**config.mk**
```make
export PLATFORM = asap7
export DESIGN_NAME = frame_max16
export DESIGN_NICKNAME = d
export VERILOG_FILES = /design/src/rtl/frame_max16.sv
export SDC_FILE = /design/constraint.sdc
export NUM_CORES = 1
export LEC_CHECK = 0
export ABC_AREA = 1
export BUFFER_PORTS_ARGS = -buffer_cell BUFx2_ASAP7_75t_R
export CORE_MARGIN = 1
export CORE_UTILIZATION = 45
export CORNER = BC
export CTS_CLUSTER_DIAMETER = 15
export DETAILED_ROUTE_END_ITERATION = 10
export PLACE_DENSITY_LB_ADDON = 0.1
export SETUP_SLACK_MARGIN = 20.0
export SLEW_MARGIN = 20
export SYNTH_ARGS = -nofsm -noshare
export SYNTH_HDL_FRONTEND = slang
export SYNTH_SLANG_ARGS = --single-unit
export TNS_END_PERCENT = 1
```
**constraint.sdc**
```tcl
# times in ps, capacitances in fF
create_clock -name clk -period 250 [get_ports clk]
set_input_delay 37.5 -clock clk [delete_from_list [all_inputs] [get_ports clk]]
set_output_delay 37.5 -clock clk [all_outputs]
set_load 0.5 [all_outputs]
```
**src/rtl/frame_max16.sv**
```systemverilog
`default_nettype none
// ============================================================================
// Module      : frame_max16
// Description : Streaming per-frame peak detector. Reports the largest and
//               second-largest signed samples of each frame with indices.
// Revision    : 1.0 - initial release
// ============================================================================

module frame_max16 #(
    parameter int DATA_WIDTH = 10,
    parameter int FRAME_LEN  = 16,
    parameter int IDX_WIDTH  = 4
) (
    input  logic                         clk,
    input  logic                         rst_n,
    input  logic                         in_valid,
    input  logic signed [DATA_WIDTH-1:0] in_data,
    input  logic                         in_sof,
    output logic                         out_valid,
    output logic signed [DATA_WIDTH-1:0] max_val,
    output logic        [IDX_WIDTH-1:0]  max_idx,
    output logic signed [DATA_WIDTH-1:0] sec_val,
    output logic        [IDX_WIDTH-1:0]  sec_idx,
    output logic        [15:0]           frame_cnt,
    output logic                         abort
);

    localparam logic [IDX_WIDTH-1:0] c_LAST_IDX = IDX_WIDTH'(FRAME_LEN - 1);
    localparam logic [IDX_WIDTH-1:0] c_IDX_ONE  = IDX_WIDTH'(1);

    // Frame control state
    logic [IDX_WIDTH-1:0]         r_cnt;
    logic                         r_sec_ok;

    // Running per-frame results
    logic signed [DATA_WIDTH-1:0] r_run_max;
    logic        [IDX_WIDTH-1:0]  r_run_midx;
    logic signed [DATA_WIDTH-1:0] r_run_sec;
    logic        [IDX_WIDTH-1:0]  r_run_sidx;

    // Held output registers
    logic                         r_out_valid;
    logic signed [DATA_WIDTH-1:0] r_max_val;
    logic        [IDX_WIDTH-1:0]  r_max_idx;
    logic signed [DATA_WIDTH-1:0] r_sec_val;
    logic        [IDX_WIDTH-1:0]  r_sec_idx;
    logic        [15:0]           r_frame_cnt;
    logic                         r_abort;

    // Next-state view of the running registers including the current sample
    logic                         w_first;
    logic                         w_last;
    logic                         w_abort;
    logic        [IDX_WIDTH-1:0]  w_idx;
    logic signed [DATA_WIDTH-1:0] w_nmax;
    logic        [IDX_WIDTH-1:0]  w_nmidx;
    logic signed [DATA_WIDTH-1:0] w_nsec;
    logic        [IDX_WIDTH-1:0]  w_nsidx;
    logic                         w_nsec_ok;

    always_comb begin
        w_first   = in_sof || (r_cnt == '0);
        w_last    = !in_sof && (r_cnt == c_LAST_IDX);
        w_abort   = in_sof && (r_cnt != '0);
        w_idx     = in_sof ? '0 : r_cnt;
        w_nmax    = r_run_max;
        w_nmidx   = r_run_midx;
        w_nsec    = r_run_sec;
        w_nsidx   = r_run_sidx;
        w_nsec_ok = r_sec_ok;

        if (w_first) begin
            w_nmax    = in_data;
            w_nmidx   = '0;
            w_nsec_ok = 1'b0;
        end else if (in_data > r_run_max) begin
            // Strict compare keeps the earliest index on ties.
            w_nsec    = r_run_max;
            w_nsidx   = r_run_midx;
            w_nmax    = in_data;
            w_nmidx   = w_idx;
            w_nsec_ok = 1'b1;
        end else if (!r_sec_ok || (in_data > r_run_sec)) begin
            w_nsec    = in_data;
            w_nsidx   = w_idx;
            w_nsec_ok = 1'b1;
        end else begin
            w_nsec_ok = 1'b1;
        end
    end

    // Datapath registers are always overwritten by a frame's first sample.
    always_ff @(posedge clk) begin
        if (in_valid) begin
            r_run_max  <= w_nmax;
            r_run_midx <= w_nmidx;
            r_run_sec  <= w_nsec;
            r_run_sidx <= w_nsidx;
        end
    end

    always_ff @(posedge clk) begin
        if (!rst_n) begin
            r_cnt       <= '0;
            r_sec_ok    <= 1'b0;
            r_out_valid <= 1'b0;
            r_abort     <= 1'b0;
            r_max_val   <= '0;
            r_max_idx   <= '0;
            r_sec_val   <= '0;
            r_sec_idx   <= '0;
            r_frame_cnt <= '0;
        end else begin
            r_out_valid <= 1'b0;
            r_abort     <= 1'b0;
            if (in_valid) begin
                r_cnt    <= w_first ? c_IDX_ONE : r_cnt + c_IDX_ONE;
                r_sec_ok <= w_nsec_ok;
                r_abort  <= w_abort;
                if (w_last) begin
                    r_out_valid <= 1'b1;
                    r_max_val   <= w_nmax;
                    r_max_idx   <= w_nmidx;
                    r_sec_val   <= w_nsec;
                    r_sec_idx   <= w_nsidx;
                    r_frame_cnt <= r_frame_cnt + 16'd1;
                end
            end
        end
    end

    assign out_valid = r_out_valid;
    assign max_val   = r_max_val;
    assign max_idx   = r_max_idx;
    assign sec_val   = r_sec_val;
    assign sec_idx   = r_sec_idx;
    assign frame_cnt = r_frame_cnt;
    assign abort     = r_abort;

endmodule

`default_nettype wire

```
Word-level counts from Yosys, hierarchy flattened
Index checks and enable logic that the tools add are counted.
{"block": "op_classes", "n_addsub": 2, "n_lt_le_gt_ge": 2, "n_eq_ne": 1, "n_mux": 14, "reduce_logical": 10}
{"cell": "$mux W10", "count": 5}
{"cell": "$mux W4", "count": 7}
{"cell": "$gt A10 B10 Y1", "count": 2}
{"cell": "$add A16 B1 Y16 const B", "count": 1}
{"cell": "$add A4 B1 Y4 const B", "count": 1}
{"cell": "$eq A4 B4 Y1 const B", "count": 1}
{"cell": "$logic_not A4 Y1", "count": 1}
{"cell": "$reduce_and A2 Y1", "count": 2}
{"cell": "$reduce_bool A4 Y1", "count": 1}
{"cell": "$logic_and A1 B1 Y1", "count": 2}
{"cell": "$logic_not A1 Y1", "count": 2}
{"cell": "$logic_or A1 B1 Y1", "count": 2}
{"cell": "$mux W1", "count": 2}
{"block": "totals", "reg_bits": 79, "in_bits": 14, "out_inout_bits": 46}

Logic depth before layout (Yosys ltp)
Gate-level depths: netlist of the first run.
{"block": "depth", "depth_word": 5, "ltp_mapped": 15, "mapped_depth_nobuf": 13}

Least setup slack after synthesis of the first run
No wires, ideal clock.
{"block": "synth_path", "path_type": "register -> register", "startpoint": "register r_run_max[4]", "endpoint": "register r_run_midx[1]", "arrival_ps": 218.3, "required_ps": 235.0, "slack_ps": 16.8, "stages_incl_launch_ff": 12, "path_buffers": 1, "synth_period_minus_slack_ps": 233.2, "path_cell_list": "DFFHQNx1 > XOR2x2 > NAND2x2 > INVx3 > AND3x1 > AOI21x1 > NAND2x1 > AOI21x1 > BUFx6f > AOI21x1 > NAND2x1 > AOI21x1"}
{"block": "synth_between", "elab_chain_cells": 3}
{"element": "from (decl)", "line_no": "36", "rtl": "logic signed [DATA_WIDTH-1:0] r_run_max;"}
{"element": "from (signal assigned)", "line_no": "95", "rtl": "r_run_max <= w_nmax;"}
{"element": "$gt A10 B10 Y1", "line_no": "76", "rtl": "end else if (in_data > r_run_max) begin"}
{"element": "$mux W4", "line_no": "76"}
{"element": "$mux W4", "line_no": "72", "rtl": "if (w_first) begin"}
{"element": "to (signal assigned)", "line_no": "96", "rtl": "r_run_midx <= w_nmidx;"}
{"element": "to (decl)", "line_no": "37", "rtl": "logic [IDX_WIDTH-1:0] r_run_midx;"}
No other way between the ends.
A chain may end at the register's enable or synchronous reset.

Worst setup path in the final report of the first run
{"block": "layout_path", "startpoint": "register r_run_sec[7]", "endpoint": "register r_sec_val[6] (netlist: sec_val[6])"}
{"block": "layout_between", "elab_chain_cells": 5}
{"element": "from (decl)", "line_no": "38", "rtl": "logic signed [DATA_WIDTH-1:0] r_run_sec;"}
{"element": "from (signal assigned)", "line_no": "97", "rtl": "r_run_sec <= w_nsec;"}
{"element": "$gt A10 B10 Y1", "line_no": "83", "rtl": "end else if (!r_sec_ok || (in_data > r_run_sec)) begin"}
{"element": "$logic_or A1 B1 Y1", "line_no": "83"}
{"element": "$mux W10", "line_no": "83"}
{"element": "$mux W10", "line_no": "76"}
{"element": "$mux W10", "line_no": "72"}
{"element": "to (signal assigned)", "line_no": "124", "rtl": "r_sec_val <= w_nsec;"}
{"element": "to (decl)", "line_no": "45", "rtl": "logic signed [DATA_WIDTH-1:0] r_sec_val;"}
No other way between the ends.

==> flow_summary.toml, run 1 <==
[logic_synthesis]
netlist_area_sq_um = 76.1
yosysWarnings = 1
synthAdderAreaFrac_pct = 0.518
synth_seq_cells = 79
synthCells = 648
yosys.area_share.xor_xnor_pct = 5.08
synth_comb_area_leader = "simple AND/OR/NAND/NOR gates"
syn_area_per_cell_sq_um = 0.117
yosysSeqAreaShare_pct = 30.3
netlist-cell-type-count = 31
synth_compound_area_share_pct = 27.0
synth.net_count = 662
synth-simple-area-share_pct = 27.2

[placed_design]
place.gp.congestion = 0.563
placed_area_sq_um = 82.5
hpwl_microns = 1160
portBuffers = 59
post-place-cells = 790

[setup_path]
cp-start-kind = "flip-flop"
worst-r2r-cell-count = 12
required_ps = 287
r2r_slack_ps = 17
cp.arrival_ps = 270
path_class = "flip-flop to flip-flop"
timing.rr.start = "r_run_sec[7]"
worstPathMaxFanout = 13
endpoint = "sec_val[6]"
r2r_end = "sec_val[6]"
cp-startpoint = "r_run_sec[7]"
crit_path_end_kind = "flip-flop"

[pwr]
peakVddDrop_v = 0.00412
power_density_mw_per_mm2 = 16400
clock_power_share_pct = 20.9
p_switching_mw = 0.517
pwr-share-comb_pct = 36.2
p_leak_nw = 52.3
internal-power_mw = 0.873
p_seq_share_pct = 42.9
swShare_pct = 37.2

[layout]
synthToLayoutAreaGrowth_pct = 11.5
drive_gt1_share_pct = 26.3
final_common_cell = "NAND2x1"
final_cell_mix = "NAND2x1, AOI21x1, INVx1, DFFHQNx1, NOR2x1"
fill_cells = 932
ff_latch_area_sq_um = 23.2
multi_input_area_sq_um = 45.5
design_area_sq_um = 84.8
nNetsFinal = 728
antennaDiodeCount = 0
finalNonFillerCells = 813

[floorplanning]
num_rows = 47
die_h_microns = 15.0
ios = 60
start_util_pct = 46.3
core_area_sq_um = 164
die_area_sq_um = 225
die_w_microns = 15.0

[global_route]
grt_pass1_wl_microns = 2440
grt_max_degree = 36
grt_pass1_vias = 5081
grtUsageTotal_pct = 8.43
overflow = 0

[routing]
dr.pass1.iters = 4
antenna_left = 0
drt_iter0_markers = 66
vias_per_cell = 6.52
drc = 0
wl_per_cell_microns = 1.88
vias = 5301
wl_microns = 1530

[timing]
clock.fmax_mhz = 4300
setup_viol = 0
post-route-period-util_pct = 93.1
hold_viol = 0
setup_tns_ps = 0
finalMaxSlewViolations = 0
skew_ps = 3.19
period_minus_slack_ps = 233
hold_ws_ps = 3.55
maxSlewHeadroom_pct = 65.1
tightest_slew_ps = 112
rsz0062_at_grt = "true"

[clocking]
cts_tree = "done"
root_buffer = "BUFx4"
clockBufferDepth = 2
cts_htree_levels = 3
postCtsHoldBufs = 0
path_clk_slew_ps = 18
clock-sinks = 79
cts_made_buffers = 9
insertion_delay_ps = 49

[status]
status = "complete, no violations"

[run]
drv_cap = 0

[worst_hold_path]
hold_class = "input port to flip-flop"
[worst min path at each step]
stage | startpoint | end | slack (ps) | cells past startpoint
finish | in_sof | abort | 4 | 2
floorplan | r_sec_ok | r_sec_ok | 35 | 1
global placement | r_sec_ok | r_sec_ok | 35 | 1
global route | in_sof | abort | 1 | 2
detailed placement | r_sec_ok | r_sec_ok | 36 | 1
CTS | in_sof | abort | 1 | 2
[registers in the layout (all words and copies together) (netlist names)]
name        count
r_run_midx      4
out_valid       1
r_cnt           4
r_sec_ok        1
sec_idx         4
r_run_sec      10
r_run_max      10
max_idx         4
sec_val        10
frame_cnt      16
max_val        10
abort           1
r_run_sidx      4
[metrics by stage]
step	power, mW	setup WS, ps	utilization [%]
floorplan	1.04	18.7	-
global placement	1.10	15.1	50.2
detailed placement	1.10	13.8	50.2
CTS	1.40	19.1	51.5
global route	1.43	7.78	51.6
finish	1.39	17.2	51.6
[power by group through the flow]
stage | clock, mW | sequential [mW] | combinational (mW)
floorplan | 0 | 0.594 | 0.448
finish | 0.291 | 0.596 | 0.503
global route | 0.312 | 0.598 | 0.524
global placement | 0 | 0.613 | 0.485
CTS | 0.296 | 0.596 | 0.504
detailed placement | 0 | 0.613 | 0.487
[repair_timing]
item | in CTS | in global routing
gates resized for setup | 10 | 1
gates cloned | 1 | 0
endpoints found under the setup margin | 51 | 52
endpoints found under the hold margin | 0 | 0
setup buffers | 6 | 0
[layer usage]
layer	GRT usage, %	wire length (microns)
M7	0	0
M2	19.3	642
M6	0	0
M3	16.8	746
M5	2.32	44
M4	2.61	91
[cells in the mapped netlist (all sizes together)]
cell type	n	area share (%)
OAI21	32	4.9
AOI21	94	14
INV	86	5.0
AO31	1	0.31
XOR2	14	3.0
OA21	7	0.94
AND2	23	2.6
AND4	2	0.27
DFFHQN	79	30
BUF	41	4.9
NOR3	3	0.63
AO22	1	0.17
OR4	1	0.13
AOI211	1	0.23
AO21	48	5.5
NAND3	3	0.63
NOR2	68	8.0
OR2	1	0.12
AND3	15	1.7
NAND2	112	13
OA211	3	0.46
MAJ	3	0.52
XNOR2	10	2.1
[critical path: stages, from the launching register on]
cell	delay [ps]
DFFHQNx2	55
XOR2x1	24
AND2x2	20
NAND2x2	12
NOR2x1	10
AOI21x1	11
NAND2x1	9
BUFx6f	19
AOI21x1	13
NOR2x1	12
NAND2x1	10
NAND2x1	11
AOI21x1	10
[cells by family (layout without fill, tap and decap cells)]
group	after synthesis	after routing
fa+ha+maj	3	3
compound gates	187	187
xor+xnor	24	24
simple gates	228	228
flops	79	79
buf+inv	127	198
[layout make-up]
cell class              count  share of cell area [%]
clock buffers              11                    1.31
well taps                  94                    3.23
clock inverters             5                   0.464
multi-input cells         442                    53.7
flip-flops and latches     79                    27.3
inverters                  86                    4.47
repair buffers             96                    9.51
No activity file was read; power rests on OpenSTA's default activity.
==> inputs of run 2 (changes only) <==
MAX_ROUTING_LAYER = M5   (was unset)
==> flow_summary.toml, run 2 (synthesis results as in run 1) <==
[status]
status = "complete, no violations"

[layout]
antennaDiodeCount = 0
nNetsFinal = 728
final_common_cell = "NAND2x1"
synthToLayoutAreaGrowth_pct = 12.6
final_cell_mix = "NAND2x1, AOI21x1, INVx1, DFFHQNx1, NOR2x1"
ff_latch_area_sq_um = 23.2
fill_cells = 939
multi_input_area_sq_um = 45.5
largest_reg_flops = 16
drive_gt1_share_pct = 26.3

[timing]
skew_ps = 3.08
rsz0062_at_grt = "true"
hold_ws_ps = 3.38
setup_viol = 0
setup_tns_ps = 0
finalMaxSlewViolations = 0
hold_viol = 0
clock.fmax_mhz = 4240
tightest_slew_ps = 112
post-route-period-util_pct = 94.3
period_minus_slack_ps = 236
maxSlewHeadroom_pct = 64.9

[routing]
vias = 5336
wl_per_cell_microns = 1.92
drc = 0
vias_per_cell = 6.56
dr.pass1.iters = 4
drt_iter0_markers = 80
antenna_left = 0
wl_microns = 1560

[setup_path]
path_cells = "XOR2x1, AND2x2, NAND2x2, NOR3x1, NOR2x1, OAI21x1, BUFx6f, NOR2x1, NOR2x1, NAND2x1, NAND2x1, AOI21x1"
required_ps = 285
worstPathMaxFanout = 8
crit_path_end_kind = "flip-flop"
cp-start-kind = "flip-flop"
slowest_delay_ps = 54
cp_slowest_cell = "DFFHQNx2"
cp.arrival_ps = 271
path_class = "flip-flop to flip-flop"
crit_top_cell = "NOR2x1"

[floorplanning]
die_h_microns = 15.0
die_area_sq_um = 225
start_util_pct = 46.3
core_area_sq_um = 164
num_rows = 47
ios = 60
die_w_microns = 15.0

[pwr]
p_leak_nw = 53.2
peakVddDrop_v = 0.00447
power_density_mw_per_mm2 = 17600

[global_route]
grt_max_degree = 36
grt_pass1_vias = 5123
overflow = 0
grt_pass1_wl_microns = 2520
grtUsageTotal_pct = 11.2

[clocking]
cts_htree_levels = 3
insertion_delay_ps = 48
clock-sinks = 79
cts_tree = "done"
root_buffer = "BUFx4"
path_clk_slew_ps = 19
clockBufferDepth = 2
cts_made_buffers = 9

[placed_design]
place.gp.congestion = 0.607
portBuffers = 59
hpwl_microns = 1170

[run]
drv_cap = 0

[worst_hold_path]
hold_class = "input port to flip-flop"
run 2: cell count changes in the layout (fill, tap and decap cells not counted), sizes merged:
cell and change:
INV -5, BUF +5
run 2: report_power, final:
part | internal (mW) | total [mW] | switching (mW)
Clock | 0.239 | 0.408 | 0.169
Sequential | 0.540 | 0.596 | 0.0567
Combinational | 0.220 | 0.502 | 0.282
run 2: per-stage QoR:
stage	util (%)	power (mW)	std cells	setup WS (ps)	instance area [sq um]
after detailed placement	50.2	1.10	791	13.4	82.6
final	52.1	1.51	813	14.2	85.6
after global routing	52.1	1.55	813	8.97	85.6
after floorplan	-	1.04	648	18.7	76.1
after global placement	50.2	1.10	791	15.6	82.6
after CTS	51.9	1.51	811	18.9	85.4
run 2: worst paths after layout:
path,start,endpoint,slack [ps],cells past startpoint
max reg2reg,r_run_sec[7],sec_idx[1],14,12
min,in_sof,abort,3,2
min reg2reg,r_sec_ok,r_sec_ok,36,1
max,r_run_sec[7],sec_idx[1],14,12
run 2: repair_timing:
item                                    4_1_cts  5_1_grt
setup buffers                                 4        1
gates cloned                                  0        1
pin swaps                                     0        1
gates resized for setup                       8        3
hold buffers                                  0        0
endpoints found under the setup margin       53       52
run 2: critical path, delay by kind of cell (launching register included):
kind | cells | cell delay [ps]
XOR/XNOR | 1 | 23
buffers and inverters | 1 | 19
AO/OA/AOI/OAI | 2 | 23
flip-flops | 1 | 54
AND/OR/NAND/NOR | 8 | 96
run 2: final cells by class:
| type | instances | area share (%) |
|---|---|---|
| multi-input combinational | 442 | 53.2 |
| sequential | 79 | 27.1 |
| inverter | 86 | 4.43 |
| tap | 94 | 3.20 |
| timing repair buffer | 96 | 9.42 |
| clock buffer | 16 | 2.71 |
run 2: per-layer routing:
layer / GRT usage (%) / routed length, microns / share of wire, %
M2: 20.3 / 687 / 44
M3: 17.1 / 761 / 49
M4: 1.83 / 68 / 4.4
M5: 2.61 / 47 / 3.0
M6: - / 0 / 0
M7: - / 0 / 0
==> inputs of run 3 (changes only) <==
BUFFER_PORTS_ARGS = unset   (was -buffer_cell BUFx2_ASAP7_75t_R)
DONT_BUFFER_PORTS = 1   (was unset)
==> flow_summary.toml, run 3 (synthesis results as in run 1) <==
[global_route]
grtUsageTotal_pct = 11.1
grt_pass1_vias = 4874
overflow = 0
grt_pass1_wl_microns = 2460
grt_max_degree = 38

[run]
drv_cap = 0

[pwr]
p_seq_share_pct = 40.7
p_leak_nw = 49.1
p_switching_mw = 0.502
power_density_mw_per_mm2 = 18100
clock_power_share_pct = 26.3
power_mw = 1.47
swShare_pct = 34.3
peakVddDrop_v = 0.00507
internal-power_mw = 0.964
pwr-share-comb_pct = 33.0

[clocking]
cts_htree_levels = 3
clock-sinks = 79
cts_made_buffers = 9
insertion_delay_ps = 49
clockBufferDepth = 2
root_buffer = "BUFx4"
cts_tree = "done"
path_clk_slew_ps = 19

[routing]
drt_iter0_markers = 98
m2Wirelength_microns = 658
drc = 0
wl_m3_microns = 765
vias = 5030
wl_microns = 1550
antenna_left = 0
dr.pass1.iters = 3
dr_wl_m4_microns = 87
vias_per_cell = 6.65
wl_per_cell_microns = 2.05

[timing]
tightest_slew_ps = 119
finalMaxSlewViolations = 0
maxSlewHeadroom_pct = 62.8
rsz0062_at_grt = "true"
setup_tns_ps = 0
skew_ps = 4.23
setup_viol = 0
hold_ws_ps = 7.42
hold_viol = 0
period_minus_slack_ps = 234
clock.fmax_mhz = 4270
post-route-period-util_pct = 93.6
setup_slack_ps = 15.9

[setup_path]
crit_path_end_kind = "flip-flop"
required_ps = 285
cp.arrival_ps = 269
worstPathMaxFanout = 11
cp-start-kind = "flip-flop"
cp-startpoint = "r_run_max[5]"
timing.rr.start = "r_run_max[5]"
path_class = "flip-flop to flip-flop"

[layout]
synthToLayoutAreaGrowth_pct = 6.73
largest_reg_flops = 16
drive_gt1_share_pct = 19.8
fin_util_pct = 49.4
final_cell_mix = "NAND2x1, AOI21x1, INVx1, DFFHQNx1, NOR2x1"
antennaDiodeCount = 0
finalNonFillerCells = 756
final_common_cell = "NAND2x1"
design_area_sq_um = 81.2
nNetsFinal = 671

[placed_design]
portBuffers = 0
dp_slack_ps = 12.1
post-place-cells = 726
placed_area_sq_um = 77.7
place.gp.congestion = 0.590
hpwl_microns = 1160

[floorplanning]
die_area_sq_um = 225
die_h_microns = 15.0
num_rows = 47
die_w_microns = 15.0
core_area_sq_um = 164
start_util_pct = 46.3
ios = 60

[worst_hold_path]
hold_class = "input port to flip-flop"
hp-start = "rst_n"

[status]
status = "complete, no violations"
[run 3: cell count changes in the layout (fill, tap and decap cells not counted), sizes merged]
cell,change
INV,+2
BUF,-59
[run 3: power groups by stage]
stage / sequential, mW / combinational, mW / clock, mW
2_1_floorplan: 0.594 / 0.448 / 0
3_3_place_gp: 0.613 / 0.456 / 0
3_5_place_dp: 0.615 / 0.459 / 0
4_1_cts: 0.598 / 0.476 / 0.391
5_1_grt: 0.601 / 0.506 / 0.405
6_report: 0.597 / 0.484 / 0.386
[run 3: area by class of cell]
| cell class | count | area [sq um] |
|---|---|---|
| fillers | 907 | 83.3 |
| multi-input cells | 442 | 45.5 |
| flip-flops and latches | 79 | 23.2 |
| repair buffers | 39 | 3.79 |
| inverters | 86 | 3.79 |
| well taps | 94 | 2.74 |
| clock buffers | 14 | 1.97 |
| clock inverters | 2 | 0.204 |
[run 3: critical path, cell delays in order, from the launching register on]
cell	delay (ps)
DFFHQNx2	51
XOR2x2	31
NAND2x2	11
INVx3	7
AND3x1	19
AOI21x1	11
NAND2x1	12
AOI21x1	17
BUFx6f	22
AOI21x1	12
NAND2x1	11
AOI21x1	10
[run 3: final timing paths]
path,to,slack (ps),cells past startpoint
max,r_run_midx[2],16,11
min,frame_cnt[10],7,3
max reg2reg,r_run_midx[2],16,11
min reg2reg,r_sec_ok,36,1
[run 3: routing by layer]
layer,GRT usage (%),vias up,share of wire [%]
M7,-,-,0
M2,19.7,2748,42
M3,17.2,177,49
M5,2.14,0,2.7
M6,-,0,0
M1,-,2060,-
M4,2.47,45,5.6
[run 3: timing repair]
| action | in CTS | in global routing |
|---|---|---|
| pin swaps | 1 | 1 |
| endpoints found under the setup margin | 40 | 56 |
| setup buffers | 4 | 3 |
| hold endpoints to repair | 34 | 1 |
| gates cloned | 0 | 1 |
| gates resized for setup | 7 | 3 |
| hold buffers | 5 | 1 |
